===== src/rtl/fetch_unit.sv =====
// Instruction-fetch front end: owns the fetch PC, issues word reads over a
// request/grant handshake and buffers returned words in a small prefetch queue.
module fetch_unit #(
    parameter int          DEPTH    = 2,
    parameter logic [31:0] RESET_PC = 32'h0040_0000
) (
    input  logic        clk,
    input  logic        rst,
    output logic        imem_req,
    output logic [31:0] imem_addr,
    input  logic        imem_gnt,
    input  logic        imem_rvalid,
    input  logic [31:0] imem_rdata,
    input  logic        redirect,
    input  logic [31:0] redirect_pc,
    output logic        instr_valid,
    output logic [31:0] instr,
    output logic [31:0] instr_pc,
    output logic [31:0] instr_pcplus4,
    input  logic        instr_ready
);

    localparam int          PW  = $clog2(DEPTH);
    localparam int          CW  = $clog2(DEPTH) + 1;
    localparam logic [31:0] NOP = 32'h0000_0013;

    logic [31:0]      fpc;
    logic [31:0]      slot_pc   [DEPTH];
    logic [31:0]      slot_data [DEPTH];
    logic [DEPTH-1:0] filled;

    logic [PW-1:0] rd_ptr;
    logic [PW-1:0] res_ptr;
    logic [PW-1:0] fill_ptr;

    // reserved: slots owned by the current path (filled or awaiting data)
    // pending:  reserved slots still awaiting data
    // discard:  in-flight responses that belong to a flushed path
    logic [CW-1:0] reserved;
    logic [CW-1:0] pending;
    logic [CW-1:0] discard;

    logic        pop;
    logic        grant;
    logic        resp;
    logic        drop;
    logic        fill;
    logic [CW:0] occupancy;

    always_comb begin
        instr_valid   = filled[rd_ptr];
        pop           = instr_valid & instr_ready;
        occupancy     = {1'b0, reserved} + {1'b0, discard} - {{CW{1'b0}}, pop};
        imem_req      = rst & ~redirect & (occupancy < (CW + 1)'(DEPTH));
        imem_addr     = fpc;
        grant         = imem_req & imem_gnt;
        // Responses with nothing outstanding are protocol errors and ignored.
        resp          = imem_rvalid & ((discard != '0) | (pending != '0));
        drop          = resp & ((discard != '0) | redirect);
        fill          = resp & ~drop;
        instr         = instr_valid ? slot_data[rd_ptr] : NOP;
        instr_pc      = instr_valid ? slot_pc[rd_ptr] : '0;
        instr_pcplus4 = instr_valid ? slot_pc[rd_ptr] + 32'd4 : '0;
    end

    always_ff @(posedge clk or negedge rst) begin
        if (!rst) begin
            fpc      <= RESET_PC;
            filled   <= '0;
            rd_ptr   <= '0;
            res_ptr  <= '0;
            fill_ptr <= '0;
            reserved <= '0;
            pending  <= '0;
            discard  <= '0;
        end else if (redirect) begin
            fpc      <= redirect_pc & 32'hFFFF_FFFC;
            filled   <= '0;
            rd_ptr   <= '0;
            res_ptr  <= '0;
            fill_ptr <= '0;
            reserved <= '0;
            pending  <= '0;
            // Every unfilled slot becomes a response to throw away, less the
            // one that arrives (and is dropped) in this very cycle.
            discard  <= discard + pending - CW'(resp);
        end else begin
            // A grant into the slot being popped is safe: both clear filled.
            if (grant) begin
                filled[res_ptr] <= 1'b0;
                res_ptr         <= res_ptr + PW'(1);
                fpc             <= fpc + 32'd4;
            end
            if (fill) begin
                filled[fill_ptr] <= 1'b1;
                fill_ptr         <= fill_ptr + PW'(1);
            end
            if (pop) begin
                filled[rd_ptr] <= 1'b0;
                rd_ptr         <= rd_ptr + PW'(1);
            end
            reserved <= reserved + CW'(grant) - CW'(pop);
            pending  <= pending + CW'(grant) - CW'(fill);
            discard  <= discard - CW'(drop);
        end
    end

    always_ff @(posedge clk) begin
        if (grant) begin
            slot_pc[res_ptr] <= fpc;
        end
        if (fill) begin
            slot_data[fill_ptr] <= imem_rdata;
        end
    end

endmodule


===== config.mk =====
export PLATFORM = asap7
export DESIGN_NAME = fetch_unit
export DESIGN_NICKNAME = d
export VERILOG_FILES = /design/src/rtl/fetch_unit.sv
export SDC_FILE = /design/constraint.sdc
export NUM_CORES = 1
export LEC_CHECK = 0
export ABC_AREA = 1
export BUFFER_PORTS_ARGS = -buffer_cell BUFx2_ASAP7_75t_R
export CAP_MARGIN = 20
export CORE_MARGIN = 1
export CORE_UTILIZATION = 60
export CORNER = TC
export DETAILED_ROUTE_END_ITERATION = 7
export PLACE_DENSITY = 0.95
export SLEW_MARGIN = 20
export SYNTH_ARGS = -nofsm -noshare
export SYNTH_HDL_FRONTEND = slang
export SYNTH_SLANG_ARGS = --single-unit
export TNS_END_PERCENT = 20

===== constraint.sdc =====
# times in ps, capacitances in fF
create_clock -name clk -period 1238 [get_ports clk]
set_input_delay 185.7 -clock clk [delete_from_list [all_inputs] [get_ports clk]]
set_output_delay 185.7 -clock clk [all_outputs]
set_load 5 [all_outputs]

===== asap7_excerpts/config.mk =====
# Excerpt of asap7/config.mk
# A value set with ?= is a default, which the design's own settings replace.
export DONT_USE_CELLS          = *x1p*_ASAP7* *xp*_ASAP7*
export DONT_USE_CELLS          += SDF* ICG*
export IO_PLACER_H             ?= M4
export IO_PLACER_V             ?= M5
export PLACE_DENSITY ?= 0.60
export MIN_ROUTING_LAYER       ?= M2
export MIN_CLK_ROUTING_LAYER   ?= M4
export MAX_ROUTING_LAYER       ?= M7

===== asap7_excerpts/tech.lef =====
# Excerpt of asap7/lef/asap7_tech_1x_201209.lef
LAYER M1
  TYPE ROUTING ;
  DIRECTION VERTICAL ;
  PITCH 0.036 ;
  WIDTH 0.018 ;
END M1
LAYER M2
  TYPE ROUTING ;
  DIRECTION HORIZONTAL ;
  WIDTH 0.018 ;
  PITCH 0.045 0.036 ;
END M2
LAYER M3
  TYPE ROUTING ;
  DIRECTION VERTICAL ;
  PITCH 0.036 ;
  WIDTH 0.018 ;
END M3
LAYER M4
  TYPE ROUTING ;
  DIRECTION HORIZONTAL ;
  PITCH 0.048 ;
  WIDTH 0.024 ;
END M4
LAYER M5
  TYPE ROUTING ;
  DIRECTION VERTICAL ;
  PITCH 0.048 ;
  WIDTH 0.024 ;
END M5
LAYER M6
  TYPE ROUTING ;
  DIRECTION HORIZONTAL ;
  PITCH 0.064 ;
  WIDTH 0.032 ;
END M6
LAYER M7
  TYPE ROUTING ;
  DIRECTION VERTICAL ;
  PITCH 0.064 ;
  WIDTH 0.032 ;
  TYPE ROUTING ;
  DIRECTION VERTICAL ;
END M7
# Excerpt of asap7/lef/asap7sc7p5t_28_R_1x_220121a.lef
SITE asap7sc7p5t
  CLASS CORE ;
  SIZE 0.054 BY 0.270 ;
END asap7sc7p5t

===== asap7_excerpts/setRC.tcl =====
# Excerpt of asap7/setRC.tcl
# kohm/um and fF/um, for estimates until the routed wires are extracted.
set_layer_rc -layer M2 -resistance 4.62311E-02 -capacitance 1.84542E-01
set_layer_rc -layer M3 -resistance 3.63251E-02 -capacitance 1.53955E-01
set_layer_rc -layer M4 -resistance 2.03083E-02 -capacitance 1.89434E-01
set_layer_rc -layer M5 -resistance 1.93005E-02 -capacitance 1.71593E-01
set_layer_rc -layer M6 -resistance 1.18619E-02 -capacitance 1.76146E-01
set_layer_rc -layer M7 -resistance 1.25311E-02 -capacitance 1.47030E-01
set_wire_rc -signal -resistance 3.23151E-02 -capacitance 1.73323E-01
set_wire_rc -clock -resistance 5.13971E-02 -capacitance 1.44549E-01

===== asap7_excerpts/cells.lib =====
/* Parts of the Liberty data used for synthesis and timing (excerpt, values as in the source). It
   holds, for a selection of cell families, the type with the most instances after synthesis of the
   first run. It also covers part of the worst setup path after synthesis of the first run. Delay
   tables are given for some arcs of that path, cut to the rows and columns near its slews and
   loads. Where several tables fit an arc's edges, the slowest sets its delay; tables that set no
   delay on this path are left out. The other tables are samples, cut to their first index points.
   Units and nominal conditions, the same in each file, are given once. Other cells, attributes and
   tables are omitted. */
/* asap7/lib/NLDM/asap7sc7p5t_AO_RVT_TT_nldm_211120.lib.gz */
library (asap7sc7p5t_AO_RVT_TT_nldm_211120) {
  delay_model : table_lookup;
  capacitive_load_unit (1,ff);
  leakage_power_unit : "1pW";
  time_unit : "1ps";
  voltage_unit : "1V";
  nom_temperature : 25;
  nom_voltage : 0.7;
  operating_conditions (PVT_0P7V_25C) {
    process : 1;
    temperature : 25;
    voltage : 0.7;
  }
  cell (AO21x1_ASAP7_75t_R) {
    area : 0.08748;
    leakage_power () {
      value : 121.333;
    }
    pin (Y) {
      direction : output;
      function : "(A1 * A2) + (B)";
    }
    pin (A1) {
      direction : input;
      capacitance : 0.556025;
      rise_capacitance : 0.556025;
      fall_capacitance : 0.547479;
    }
    pin (A2) {
      direction : input;
      capacitance : 0.57002;
      rise_capacitance : 0.57002;
      fall_capacitance : 0.56961;
    }
    pin (B) {
      direction : input;
      capacitance : 0.570737;
      rise_capacitance : 0.56451;
      fall_capacitance : 0.570737;
    }
  }
}
/* asap7/lib/NLDM/asap7sc7p5t_INVBUF_RVT_TT_nldm_220122.lib.gz */
library (asap7sc7p5t_INVBUF_RVT_TT_nldm_211120) {
  lu_table_template (delay_template_7x7_x1) {
    variable_1 : input_net_transition;
    variable_2 : total_output_net_capacitance;
  }
  cell (BUFx6f_ASAP7_75t_R) {
    area : 0.1458;
    pin (Y) {
      direction : output;
      function : "A";
      timing () {
        related_pin : "A";
        timing_sense : positive_unate;
        timing_type : combinational;
        cell_fall (delay_template_7x7_x1) {
          index_1 ("5, 10, 20, 40");
          index_2 ("5.76, 11.52, 23.04");
          values ( \
            "18.1043, 21.8641, 28.5753", \
            "19.9362, 23.7036, 30.4251", \
            "23.4789, 27.2467, 33.9522", \
            "29.6023, 33.501, 40.2615" \
          );
        }
      }
    }
    pin (A) {
      direction : input;
      capacitance : 1.20287;
      rise_capacitance : 1.20169;
      fall_capacitance : 1.20287;
    }
  }
}
/* asap7/lib/NLDM/asap7sc7p5t_OA_RVT_TT_nldm_211120.lib.gz */
library (asap7sc7p5t_OA_RVT_TT_nldm_211120) {
  lu_table_template (delay_template_7x7_x1) {
    variable_1 : input_net_transition;
    variable_2 : total_output_net_capacitance;
  }
  cell (OAI21x1_ASAP7_75t_R) {
    area : 0.11664;
    pin (Y) {
      direction : output;
      function : "(!A1 * !A2) + (!B)";
      timing () {
        related_pin : "B";
        timing_sense : negative_unate;
        timing_type : combinational;
        when : "(!A1 * A2)";
        cell_fall (delay_template_7x7_x1) {
          index_1 ("10, 20");
          index_2 ("1.44, 2.88, 5.76");
          values ( \
            "11.8825, 16.1018, 24.424", \
            "15.0063, 19.373, 27.5656" \
          );
        }
      }
    }
    pin (A1) {
      direction : input;
      capacitance : 1.1124;
      rise_capacitance : 1.1124;
      fall_capacitance : 1.09705;
    }
    pin (A2) {
      direction : input;
      capacitance : 0.952497;
      rise_capacitance : 0.952497;
      fall_capacitance : 0.952422;
    }
    pin (B) {
      direction : input;
      capacitance : 1.25069;
      rise_capacitance : 1.24855;
      fall_capacitance : 1.25069;
    }
  }
}
/* asap7/lib/NLDM/asap7sc7p5t_SEQ_RVT_TT_nldm_220123.lib */
library (asap7sc7p5t_SEQ_RVT_TT_nldm_220123) {
  lu_table_template (delay_template_7x7) {
    variable_1 : input_net_transition;
    variable_2 : total_output_net_capacitance;
  }
  power_lut_template (passive_power_template_7x1) {
    variable_1 : input_transition_time;
  }
  cell (DFFASRHQNx1_ASAP7_75t_R) {
    area : 0.37908;
    pin (QN) {
      direction : output;
      function : "IQN";
      timing () {
        related_pin : "CLK";
        timing_sense : non_unate;
        timing_type : rising_edge;
        cell_fall (delay_template_7x7) {
          index_1 ("5, 10");
          index_2 ("0.72, 1.44, 2.88, 5.76");
          values ( \
            "52.3163, 58.133, 67.2161, 80.6453", \
            "54.0278, 59.8579, 68.9454, 82.3745" \
          );
        }
      }
    }
    pin (CLK) {
      direction : input;
      capacitance : 0.462899;
      rise_capacitance : 0.462899;
      fall_capacitance : 0.461096;
    }
    pin (D) {
      direction : input;
      capacitance : 0.561679;
      rise_capacitance : 0.561679;
      fall_capacitance : 0.558755;
    }
    pin (RESETN) {
      direction : input;
      capacitance : 0.73979;
      rise_capacitance : 0.73979;
      fall_capacitance : 0.737324;
    }
    pin (SETN) {
      direction : input;
      capacitance : 1.07945;
      rise_capacitance : 1.07724;
      fall_capacitance : 1.07945;
    }
    ff (IQN,IQNN) {
      clear : "!SETN";
      clocked_on : "CLK";
      next_state : "!D";
      preset : "!RESETN";
    }
  }
  cell (DFFHQNx1_ASAP7_75t_R) {
    area : 0.2916;
    leakage_power () {
      value : 229.737;
    }
    pin (QN) {
      direction : output;
      function : "IQN";
    }
    pin (CLK) {
      direction : input;
      capacitance : 0.474736;
      rise_capacitance : 0.474467;
      fall_capacitance : 0.474736;
      internal_power () {
        when : "(!D * !QN)";
        fall_power (passive_power_template_7x1) {
          index_1 ("5, 10");
          values ( \
            "0.573837, 0.570405" \
          );
        }
      }
    }
    pin (D) {
      direction : input;
      capacitance : 0.558822;
      rise_capacitance : 0.558822;
      fall_capacitance : 0.555706;
    }
    ff (IQN,IQNN) {
      clocked_on : "CLK";
      next_state : "!D";
    }
  }
}
/* asap7/lib/NLDM/asap7sc7p5t_SIMPLE_RVT_TT_nldm_211120.lib.gz */
library (asap7sc7p5t_SIMPLE_RVT_TT_nldm_211120) {
  lu_table_template (delay_template_7x7_x1) {
    variable_1 : input_net_transition;
    variable_2 : total_output_net_capacitance;
  }
  power_lut_template (power_template_7x7_x1) {
    variable_1 : input_transition_time;
    variable_2 : total_output_net_capacitance;
  }
  cell (AND3x1_ASAP7_75t_R) {
    area : 0.08748;
    pin (Y) {
      direction : output;
      function : "(A * B * C)";
      timing () {
        related_pin : "A";
        timing_sense : positive_unate;
        timing_type : combinational;
        cell_rise (delay_template_7x7_x1) {
          index_1 ("20, 40, 80, 160");
          index_2 ("0.72, 1.44");
          values ( \
            "26.0651, 29.7847", \
            "30.938, 34.7693", \
            "37.527, 41.366", \
            "46.8281, 50.8046" \
          );
        }
      }
    }
    pin (A) {
      direction : input;
      capacitance : 0.589755;
      rise_capacitance : 0.589102;
      fall_capacitance : 0.589755;
    }
    pin (B) {
      direction : input;
      capacitance : 0.553015;
      rise_capacitance : 0.553015;
      fall_capacitance : 0.541101;
    }
    pin (C) {
      direction : input;
      capacitance : 0.55229;
      rise_capacitance : 0.55229;
      fall_capacitance : 0.539277;
    }
  }
  cell (NAND2x1_ASAP7_75t_R) {
    area : 0.08748;
    leakage_power () {
      value : 91.2355;
    }
    pin (Y) {
      direction : output;
      function : "(!A) + (!B)";
    }
    pin (A) {
      direction : input;
      capacitance : 0.990183;
      rise_capacitance : 0.990183;
      fall_capacitance : 0.953971;
    }
    pin (B) {
      direction : input;
      capacitance : 0.990331;
      rise_capacitance : 0.988843;
      fall_capacitance : 0.990331;
    }
  }
  cell (NAND3x1_ASAP7_75t_R) {
    area : 0.16038;
    pin (Y) {
      direction : output;
      function : "(!A) + (!B) + (!C)";
      timing () {
        related_pin : "A";
        timing_sense : negative_unate;
        timing_type : combinational;
        cell_fall (delay_template_7x7_x1) {
          index_1 ("20, 40");
          index_2 ("1.44, 2.88, 5.76, 11.52");
          values ( \
            "13.2876, 17.7969, 25.8329, 41.9126", \
            "16.8545, 22.8364, 32.2364, 48.2353" \
          );
        }
      }
    }
    pin (A) {
      direction : input;
      capacitance : 1.29358;
      rise_capacitance : 1.29249;
      fall_capacitance : 1.29358;
    }
    pin (B) {
      direction : input;
      capacitance : 1.26033;
      rise_capacitance : 1.26033;
      fall_capacitance : 1.20717;
    }
    pin (C) {
      direction : input;
      capacitance : 1.208;
      rise_capacitance : 1.208;
      fall_capacitance : 1.14982;
    }
  }
  cell (NOR2x1_ASAP7_75t_R) {
    area : 0.08748;
    leakage_power () {
      value : 82.0628;
    }
    pin (Y) {
      direction : output;
      function : "(!A * !B)";
      internal_power () {
        related_pin : "B";
        rise_power (power_template_7x7_x1) {
          index_1 ("5, 10, 20");
          index_2 ("0.72, 1.44");
          values ( \
            "0.228081, 0.232551", \
            "0.22085, 0.227728", \
            "0.215885, 0.21955" \
          );
        }
      }
    }
    pin (A) {
      direction : input;
      capacitance : 1.00136;
      rise_capacitance : 0.963743;
      fall_capacitance : 1.00136;
    }
    pin (B) {
      direction : input;
      capacitance : 1.01718;
      rise_capacitance : 1.01718;
      fall_capacitance : 1.01471;
    }
  }
  cell (NOR3x1_ASAP7_75t_R) {
    area : 0.16038;
    pin (Y) {
      direction : output;
      function : "(!A * !B * !C)";
      timing () {
        related_pin : "A";
        timing_sense : negative_unate;
        timing_type : combinational;
        cell_rise (delay_template_7x7_x1) {
          index_1 ("20, 40");
          index_2 ("2.88, 5.76");
          values ( \
            "22.2232, 33.7218", \
            "27.8923, 39.7806" \
          );
        }
      }
    }
    pin (A) {
      direction : input;
      capacitance : 1.31584;
      rise_capacitance : 1.31584;
      fall_capacitance : 1.31276;
    }
    pin (B) {
      direction : input;
      capacitance : 1.27821;
      rise_capacitance : 1.22697;
      fall_capacitance : 1.27821;
    }
    pin (C) {
      direction : input;
      capacitance : 1.2352;
      rise_capacitance : 1.17855;
      fall_capacitance : 1.2352;
    }
  }
}

The excerpt's cells in the synthesized netlist of the first run
{ "synth_cell_usage": {"columns": ["cell_type", "count", "area_um2"], "rows": [
  ["NOR2x1", 157, 13.734],
  ["AO21x1", 132, 11.547],
  ["DFFHQNx1", 124, 36.158],
  ["NAND2x1", 123, 10.760],
  ["AND3x1", 60, 5.249],
  ["DFFASRHQNx1", 41, 15.542],
  ["OAI21x1", 39, 4.549],
  ["NAND3x1", 7, 1.123],
  ["BUFx6f", 6, 0.875],
  ["NOR3x1", 5, 0.802],
  ["types not in the excerpt (27)", 457, 38.666],
  ["total", 1151, 139.006]
]} }

Slew, load and delay along the worst setup path after synthesis of the first run
No wires, ideal clock.
{ "synth_launch": {"path_kind": "register to output", "launch_clk_at_ps": 0.0} }
{ "synth_arcs": {"columns": ["cell_type", "arc", "edge_in_out", "input_transition_ps", "load_fF", "cell_delay_ps", "out_arrival_ps"], "rows": [
  ["DFFASRHQNx1", "CLK->QN", "rise->fall", 0.0, 2.34, 62.1, 62.1],
  ["BUFx12f", "A->Y", "fall->fall", 34.3, 12.55, 28.7, 90.7],
  ["BUFx6f", "A->Y", "fall->fall", 13.6, 9.14, 23.4, 114.2],
  ["NAND2x1", "A->Y", "fall->rise", 15.1, 1.25, 16.2, 130.4],
  ["OAI21x1", "B->Y", "rise->fall", 19.7, 3.33, 20.6, 150.9],
  ["NOR3x1", "A->Y", "fall->rise", 27.2, 3.33, 26.1, 177.0],
  ["NAND3x1", "A->Y", "rise->fall", 38.9, 5.39, 30.7, 207.7],
  ["NOR2x1", "B->Y", "fall->rise", 42.7, 2.77, 27.8, 235.5],
  ["AND3x1", "C->Y", "rise->rise", 35.2, 3.97, 43.0, 278.5],
  ["NAND2x1", "B->Y", "rise->fall", 40.2, 1.56, 17.5, 296.0],
  ["NOR2x1", "B->Y", "fall->rise", 20.5, 4.90, 29.7, 325.7],
  ["AND3x1", "A->Y", "rise->rise", 47.0, 1.02, 33.7, 359.3],
  ["NOR2x1", "B->Y", "rise->fall", 16.2, 5.00, 25.5, 384.8]
]} }
{ "synth_path_end": {"t_arrival_ps": 384.8, "t_required_ps": 1052.3, "setup_slack_ps": 667.5} }

==> results by group, run 1 <==
Critical path
  • Reg2reg setup slack: 559 ps
  • CP max FO: a little under 70
  • Worst path required time: 1052 ps
  • Crit path arrival time: 617 ps
  • Setup crit start kind: flop
  • Crit. End Element: output pin
  • Crit Path Class: reg2out

Floorplanning
  • Core Area: 229 µm²
  • Ports: 200
  • Die width: about 17 µm
  • Rows: 56
  • DIE HEIGHT: around 17 µm
  • Initial core utilization: between 60% and 70%
  • DIE AREA: 297 µm²

Power
  • PD cells: slightly below 5000 nW/µm²
  • Pint: between 400 and 500 µW
  • Switching portion of total power: 38.6%
  • Combinational Power Share: 42.9%
  • Sequential Power Share: between 30 and 40%
  • Pleak: 137 nW
  • Clock network power share: 18.1%
  • Peak supply drop: 1810 µV
  • Total Power: just under 800 µW
  • Switching Power: 306 µW

Clock network
  • Setup bufs post-CTS: 0
  • Sink Count: 165
  • Root Driver: BUFx4
  • H-tree depth: 4
  • Clock Tree Buf Depth: 2
  • Clock Latency Late Sink: a little under 90 ps
  • CTS tree: built
  • CTS Buf Count: 17
  • Post-CTS Resized: 0
  • Cts hold-fix bufs: 0
  • Clock transition at the registers of the reported paths: between 15 and 20 ps

Global route
  • Number of global-route vias before repair: approximately 9400
  • First-pass GRT wire length: 4610 µm
  • GRT Overall Usage: 11.7%
  • Pin count of the biggest net entering global routing: 70
  • GRT overflow: 0

STA
  • Fmax: 1250 MHz
  • Actual slew at the worst max-slew pin: 234 ps
  • Hold Vio Cnt, Final: 0
  • Relative max-transition margin: approximately a quarter
  • Tcrit/Tclk final: 64.8%
  • RSZ-0062 raised after global routing: no
  • Final period demand of the worst path: around 800 ps
  • Final setup viols: 0
  • Fin Setup TNS: 0 ps
  • Slew Viols, Final: 0
  • Clock Skews: around 6.6 ps

Detailed routing
  • Iteration-0 DRC count of the detailed router: approximately 320
  • Residual DRC count: 0
  • Drt pass-1 iters: 4
  • Vias per inst: 7.05
  • Detailed-route via count: ~10000
  • Drt wl/cell: 1.93 µm
  • Post-Route WL: 2840 µm
  • Post-route ant nets: 0

Yosys
  • Synth unique cells: 37
  • Synth top area share: 26.0%
  • Flops & latches, synth: 165
  • Dominant synthesized flop cell: DFFHQNx1
  • Dominant cell type by area after synthesis: DFFHQNx1
  • Synthesized area: 139 µm²
  • Mean area per synthesized cell: 0.121 µm²
  • Synth top area cells: DFFHQNx1 26%, DFFASRHQNx1 11%, NOR2x1 9.9%, AO21x1 8.3%, NAND2x1 7.7%
  • Post-Syn Instances: 1151
  • Yosys warns: 1
  • Register area share after synthesis: 37.2%
  • Ys async rst share: about 25%

Layout
  • Filler-free cell count of the finished design: 1473
  • Commonest non-fill, non-tap cell in the layout: BUFx2
  • Fraction of layout cells with a size suffix above 1: ~34%
  • Area grow syn2layout: 15.9%
  • Post-route cell area: 161 µm²
  • N_diodes: 0
  • Nets: 1418
  • Fillers: 1068
  • Commonest cells after routing, fill and taps aside: 191 x BUFx2, 157 x NOR2x1, 132 x AO21x1

Placement
  • DP Wirelength: 2050 µm
  • Area post-placement: 154 µm²
  • I/O Buffers: ~190
  • Cell total after placement: 1441
  • GPL Wtd Cong: around 0.56

Run status
  • Status: finished, final reports clean

Flow run
  • Max-Cap Viols: 0

Min path
  • Tightest Hold Check Type: reg2reg
==> worst paths after layout <==
kind                            depth (start not counted)                end          start
min in group asynchronous                               2      imem_addr[25]            rst
worst max-delay path                                   12  instr_pcplus4[28]         rd_ptr
worst min register to register                          2      slot_pc[0][9]  slot_pc[0][9]
max in group asynchronous                               2      imem_addr[22]            rst
worst min-delay path                                    2      slot_pc[0][9]  slot_pc[0][9]
worst max register to register                         14     slot_pc[0][15]         rd_ptr
==> final cells by class <==
cell class                      count  area (µm²)  share of cell area [%]
Clock buffer                       17        3.37                    2.09
Clock inverter                     15        3.97                    2.46
Inverter                          122        5.42                    3.37
Multi-Input combinational cell    794        76.1                    47.2
Sequential cell                   165        51.7                    32.1
Tap cell                          112        3.27                    2.03
Tie cell                           47        2.06                    1.28
Timing Repair Buffer              201        15.2                    9.44
==> cells by family (layout without fill, tap and decap cells) <==
family | count (synthesis) | in the layout | synth area share [%]
and+or+nand+nor | 464 | 464 | 30.2
AOI/OAI and AO/OA | 309 | 309 | 22.1
buffers and inverters | 190 | 355 | 7.99
DFF | 165 | 165 | 37.2
xor gates and xnor gates | 21 | 21 | 2.44
other | 2 | 47 | 0.0629
==> metal layers <==
metal / routed length, µm / up-vias / global-route usage (%)
M3: 1320 / 770 / 22.5
M7: 0 / - / 0
M2: 1040 / 5419 / 28.2
M5: 122 / 6 / 3.69
M4: 360 / 150 / 3.28
M1: - / 4037 / -
M6: 0 / 0 / 0
==> power by group through the flow <==
stage / Combinational, mW / Sequential [mW] / Clock [mW]
3_3_place_gp: 0.331 / 0.313 / 0
4_1_cts: 0.339 / 0.309 / 0.144
5_1_grt: 0.355 / 0.313 / 0.149
6_report: 0.339 / 0.309 / 0.143
2_1_floorplan: 0.295 / 0.307 / 0
3_5_place_dp: 0.336 / 0.315 / 0
==> critical path, stage by stage (launching register included) <==
cell,delay [ps]
DFFASRHQNx1,62
BUFx3,87
NAND2x1,51
OAI21x1,34
NOR3x1,38
NAND3x1,36
NOR2x1,31
AND3x1,47
NAND2x1,20
NOR2x1,34
AND3x1,36
NOR2x1,12
BUFx2,29
==> cell usage after synthesis, types with 2 or more instances <==
cell type / instances
OR2x2: 3
DFFASRHQNx1: 41
NOR2x1: 157
XOR2x1: 2
NAND2x2: 2
OR3x1: 14
BUFx6f: 6
XOR2x2: 19
AO21x2: 30
NAND3x1: 7
AND3x1: 60
AND4x1: 4
AO21x1: 132
NAND2x1: 123
OAI21x1: 39
OA21x2: 79
INVx1: 121
AND2x2: 82
NOR2x2: 4
BUFx3: 8
OA22x2: 2
BUFx2: 53
AOI21x1: 21
NOR3x1: 5
DFFHQNx1: 124
AO32x1: 2
==> registers in the layout, summed over array words and instances (netlist names), 2 cells and up <==
name and flops:
discard 2, filled 2, imem_addr 30, pending 2, reserved 2, slot_data 64
slot_pc 60
==> per-stage QoR <==
stage                     util [%]  setup WS [ps]  hold WS (ps)
final                         70.2            436          64.1
after floorplan                  -            667          63.0
after global placement        66.8            481          64.2
after CTS                     70.2            437          64.6
after global routing          70.2            411          66.1
after detailed placement      67.0            478          64.2
(Power assumes the default switching activity.)
==> run 2: changes to the inputs <==
Settings changed: ABC_AREA 1 to 0, CORE_UTILIZATION 60 to 57, PLACE_DENSITY 0.95 to 0.94.
Clock period 1238 ps to 822 ps, I/O delays scaled along.
==> run 2 against run 1 <==
Effect of this change:
- power rose by 25%
- sequential share of layout area increased by 1.9 points
- largest power group is now sequential cells
- first-iteration DRC count increased by 12%
- sequential power rose by 32%
- global-route usage down 0.53 points
- critical path depth decreased by 3
- register-to-register slack got worse by 260 ps
- hold slack worse by 6.0 ps
- clock skew is 0.36 ps higher
- clock power is 67% higher
- area after synthesis shrank 6.2%
==> results by group, run 2 <==
Clock network
  • CTS Buf Count: 17
  • Cts hold-fix bufs: 0
  • Sink Count: 165
  • Root Driver: BUFx4
  • CTS tree: built
  • Clock Tree Buf Depth: 2
  • Clock transition at the registers of the reported paths: 19 ps
  • Post-CTS Resized: 0
  • Setup bufs post-CTS: 0
  • H-tree depth: 4
  • Clock Latency Late Sink: 86 ps

Flow run
  • Max-Cap Viols: 0

Layout
  • Largest register FFs: 64
  • Largest register by flop count: slot_data
  • Fraction of layout cells with a size suffix above 1: between 30% and 40%
  • Commonest cells after routing, fill and taps aside: 191 x BUFx2, 134 x AO21x1, 124 x DFFHQNx1
  • Commonest non-fill, non-tap cell in the layout: BUFx2
  • Nets: 1295
  • N_diodes: 0
  • Area grow syn2layout: 16.7%

Yosys
  • Synth top area share: 27.7%
  • Synthesized area: 130 µm²
  • Register area share after synthesis: 39.7%
  • Synth top area cells: DFFHQNx1 28%, DFFASRHQNx1 12%, AO21x1 9.0%, NAND2x1 7.2%, AND2x2 6.2%
  • Ys async rst share: between 20% and 30%
  • Flops & latches, synth: 165
  • Yosys warns: 1
  • Post-Syn Instances: 1039
  • Commonest cells in the netlist: 134 x AO21x1, 124 x DFFHQNx1, 107 x NAND2x1, 92 x AND2x2, 83 x NOR2x1
  • Top-count cell post-synth: AO21x1
  • Dominant synthesized flop cell: DFFHQNx1
  • Mean area per synthesized cell: 0.125 µm²
  • Synth unique cells: 33
  • Dominant cell type by area after synthesis: DFFHQNx1

Min path
  • Tightest Hold Check Type: in2reg

Detailed routing
  • Post-route ant nets: 0
  • Residual DRC count: 0
  • Detailed-route via count: ~10000
  • Post-Route WL: 2750 µm
  • Drt pass-1 iters: 4
  • Vias per inst: between 7 and 8
  • Drt wl/cell: 2.04 µm
  • Iteration-0 DRC count of the detailed router: between 300 and 400

STA
  • Fmax: 1390 MHz
  • Final worst slack: 100 ps
  • Hold Vio Cnt, Final: 0
  • RSZ-0062 raised after global routing: no
  • Clock Skews: 6.91 ps
  • Final setup viols: 0
  • Slew Viols, Final: 0
  • Relative max-transition margin: 33.8%
  • Tcrit/Tclk final: 87.8%
  • Final period demand of the worst path: 722 ps
  • Actual slew at the worst max-slew pin: roughly 210 ps
  • Fin Setup TNS: 0 ps

Floorplanning
  • Initial core utilization: 58.3%
  • DIE AREA: about 300 µm²
  • Die width: approximately 17 µm
  • DIE HEIGHT: 17.1 µm
  • Core Area: 224 µm²
  • Ports: 200
  • Rows: 55

Placement
  • DP Wirelength: between 1500 and 2000 µm
  • Post-Place Setup Slack: 221 ps
  • I/O Buffers: 191
  • GPL Wtd Cong: around 0.6

Global route
  • GRT Overall Usage: 11.2%
  • Number of global-route vias before repair: 9082
  • GRT overflow: 0
  • First-pass GRT wire length: around 4400 µm
  • Pin count of the biggest net entering global routing: 100

Critical path
  • Worst path required time: ~700 ps
  • Setup crit start kind: flop
  • Crit Path Class: reg2out
  • Crit path arrival time: 599 ps
  • Crit. End Element: output pin
  • CP max FO: 99

Power
  • Pleak: between 100 and 150 nW
  • Peak supply drop: 2250 µV
  • PD cells: approximately 6500 nW/µm²

Run status
  • Status: finished, final reports clean
-- run 2: cell types whose count changed after synthesis, sizes merged, moves of 28 or more --
cell   before  now
AND3       60   23
OA211       0   39
NOR2      161   84
INV       122   83
AO21      162  134
OAI21      39    3
-- run 2: cell type report --
| class | instances | area (µm²) |
|---|---|---|
| clock inverters | 11 | 2.95 |
| repair buffers | 197 | 14.5 |
| inverters | 83 | 3.66 |
| well taps | 110 | 3.21 |
| multi-input cells | 714 | 69.4 |
| fillers | 1058 | 71.6 |
| flip-flops and latches | 165 | 51.7 |
| tie cells | 47 | 2.06 |
| clock buffers | 20 | 4.68 |
-- run 2: where the power goes --
| part | leakage, nW | switching [mW] | total (mW) | internal [mW] |
|---|---|---|---|---|
| registers | 34.8 | 0.0561 | 0.409 | 0.353 |
| logic | 87.9 | 0.164 | 0.343 | 0.178 |
| clock network | 9.02 | 0.107 | 0.239 | 0.132 |
-- run 2: critical path, stage by stage, from the launching register on --
cell and delay (ps):
DFFASRHQNx1 69, BUFx6f 45, AND2x2 57, AO21x1 37
OR3x1 45, OR3x1 68, OR4x1 53, XOR2x2 35
AND2x2 19, BUFx2 27
-- run 2: path summary, 6_finish.rpt --
check                                 start                end  slack [ps]  cells after the start
max                                  rd_ptr  instr_pcplus4[25]         100                      9
min                          imem_rdata[14]   slot_data[0][14]          58                      2
max reg2reg                          rd_ptr     slot_pc[0][23]         295                      8
min reg2reg                slot_data[1][21]   slot_data[1][21]          65                      2
max in group asynchronous               rst      imem_addr[22]         654                      1
min in group asynchronous               rst      imem_addr[28]          68                      1
-- run 2: per-layer routing --
layer	GRT usage (%)	vias to the layer above	routed length, µm
M7	0	-	0
M6	0	0	0
M1	-	3804	-
M3	22.3	743	1330
M2	25.5	5212	930
M5	3.58	0	130
M4	3.53	147	359
-- run 2: cells by family (layout without fill, tap and decap cells) --
family	count (synthesis)	after routing	share of synthesized area [%]
buffers and inverters	158	311	7.07
and+or+nand+nor	399	399	27.4
DFF	165	165	39.7
xor gates and xnor gates	33	33	4.06
other	2	47	0.0671
AOI/OAI and AO/OA	282	282	21.7
-- run 2: metrics by stage --
step	utilization, %	power (mW)	area [µm²]	hold slack [ps]	cells
after floorplan	-	0.707	132	63.0	1084
after global placement	64.6	0.749	145	64.2	1316
after detailed placement	64.6	0.757	145	64.3	1316
after CTS	68.0	0.991	152	56.8	1347
after global routing	68.0	1.02	152	51.8	1347
final	68.0	0.990	152	58.1	1347
==> run 3: changes to the inputs <==
Settings changed: CORE_ASPECT_RATIO set to 0.6.
==> run 3 against run 2 <==
Effect of this change:
- count of clock-buffer cells in the layout down 2
- register-to-register slack worse by 21 ps
- sequential power about the same
- final cell count down 1.7%
- utilization down 1.1 points
- clock power down 7%
- flip-flop and latch count unchanged
- combinational power about the same
- non-clock buffer count unchanged
- wire length up 4.6%
- worst setup slack worse by 3.3 ps
- design area down 0.50%
==> results by group, run 3 (synthesized netlist as in run 2, its figures left out) <==
STA
  • Actual slew at the worst max-slew pin: 233 ps
  • Fmax: 1380 MHz
  • Hold Vio Cnt, Final: 0
  • Final worst slack: 96.8 ps
  • Final period demand of the worst path: 725 ps
  • Slew Viols, Final: 0
  • Relative max-transition margin: 27.2%
  • Final setup viols: 0
  • Clock Skews: 6.18 ps
  • RSZ-0062 raised after global routing: no
  • Tcrit/Tclk final: 88.2%
  • Fin Setup TNS: 0 ps

Placement
  • DP Wirelength: 2100 µm
  • GPL Wtd Cong: 0.629
  • Post-Place Setup Slack: 195 ps
  • I/O Buffers: 191

Power
  • Switching portion of total power: about a third
  • PD cells: 6460 nW/µm²
  • Combinational Power Share: a little over a third
  • Pleak: 131 nW
  • Peak supply drop: 2790 µV
  • Clock network power share: 22.8%
  • Pint: 642 µW
  • Sequential Power Share: 41.8%
  • Switching Power: 335 µW

Detailed routing
  • M4 WL: 505 µm
  • Post-Route WL: 2870 µm
  • M2 Routed Length: between 1000 and 1500 µm
  • Drt wl/cell: ~2.2 µm
  • Residual DRC count: 0
  • Vias per inst: 7.62
  • Iteration-0 DRC count of the detailed router: 221
  • Detailed-route via count: 10094
  • Drt pass-1 iters: 6
  • M3 wire length: 1190 µm
  • Top routing layer in use: M5
  • Post-route ant nets: 0

Clock network
  • Root Driver: BUFx4
  • H-tree depth: 4
  • Sink Count: 165
  • Cts hold-fix bufs: 0
  • Clock transition at the registers of the reported paths: between 15 and 20 ps
  • Clock Tree Buf Depth: 2
  • Post-CTS Resized: 0
  • CTS Buf Count: 17
  • CTS tree: built
  • Setup bufs post-CTS: 0
  • Clock Latency Late Sink: 86 ps

Floorplanning
  • Rows: 43
  • Ports: 200
  • Core Area: 226 µm²
  • Initial core utilization: 57.6%
  • DIE HEIGHT: 13.7 µm
  • DIE AREA: 295 µm²
  • Die width: 21.5 µm

Global route
  • GRT overflow: 0
  • Number of global-route vias before repair: around 8800
  • GRT Overall Usage: 11.6%
  • Pin count of the biggest net entering global routing: 100
  • First-pass GRT wire length: 4430 µm

Critical path
  • Crit path arrival time: ~600 ps
  • Worst path required time: 699 ps
  • Crit. End Element: output pin
  • RR Startpoint: rd_ptr
  • CP max FO: 99
  • Worst setup path startpoint: rd_ptr
  • Crit Path Class: reg2out
  • Setup crit start kind: flop

Layout
  • Commonest cells after routing, fill and taps aside: 191 x BUFx2, 134 x AO21x1, 124 x DFFHQNx1
  • Nets: 1295
  • Commonest non-fill, non-tap cell in the layout: BUFx2
  • Fraction of layout cells with a size suffix above 1: 39.7%
  • Largest register FFs: 64
  • Area grow syn2layout: 16.1%
  • Largest register by flop count: slot_data
  • N_diodes: 0

Run status
  • Status: finished, final reports clean

Min path
  • HP Start: redirect_pc[23]
  • Tightest Hold Check Type: in2reg

Flow run
  • Max-Cap Viols: 0
## run 3: cell count changes in the layout (fill, tap and decap cells not counted), sizes merged
cell / before / now
BUF: 217 / 215
CKINVDC: 8 / 10
INV: 86 / 87
## run 3: path summary, 6_finish.rpt
path / end / slack (ps) / cells after the start
setup / recovery: instr_pcplus4[3] / 97 / 8
hold / removal: imem_addr[23] / 58 / 2
setup reg to reg: slot_pc[0][29] / 274 / 8
hold reg to reg: slot_pc[0][27] / 64 / 2
max in group asynchronous: imem_addr[22] / 666 / 1
min in group asynchronous: imem_addr[25] / 66 / 1
## run 3: per-stage QoR
| stage | cell area [µm²] | std cells | util [%] | power (mW) | hold slack, ps |
|---|---|---|---|---|---|
| final | 151 | 1324 | 66.9 | 0.977 | 57.8 |
| after global routing | 151 | 1324 | 66.9 | 1.00 | 53.0 |
| after CTS | 151 | 1324 | 66.9 | 0.977 | 55.1 |
| after detailed placement | 144 | 1292 | 63.5 | 0.760 | 64.0 |
| after global placement | 144 | 1292 | 63.5 | 0.753 | 64.3 |
| after floorplan | 132 | 1084 | - | 0.707 | 63.0 |
## run 3: worst max-delay path, stage by stage (launching register included)
cell,delay (ps)
DFFASRHQNx1,67
BUFx6f,67
AND2x2,38
AO21x1,17
BUFx3,51
INVx2,89
OA211x2,87
OA211x2,34
BUFx2,28
## run 3: power by group through the flow
stage	Sequential [mW]	Combinational [mW]	Clock, mW
after floorplan	0.408	0.299	0
after global placement	0.415	0.339	0
after detailed placement	0.416	0.344	0
after CTS	0.408	0.345	0.224
after global routing	0.412	0.361	0.231
final	0.409	0.346	0.223
## run 3: layout make-up
| cell class | count | area [µm²] |
|---|---|---|
| clock inverters | 14 | 3.76 |
| well taps | 86 | 2.51 |
| multi-input cells | 714 | 69.4 |
| tie cells | 47 | 2.06 |
| inverters | 83 | 3.66 |
| clock buffers | 18 | 3.81 |
| flip-flops and latches | 165 | 51.7 |
| fillers | 1173 | 75.0 |
| repair buffers | 197 | 14.5 |
## run 3: routing by layer
layer / GRT usage (%) / vias up
M3: 18.8 / 833
M2: 31.1 / 5311
M5: 2.87 / 0
M7: 0 / -
M4: 4.97 / 145
M1: - / 3805
M6: 0 / 0
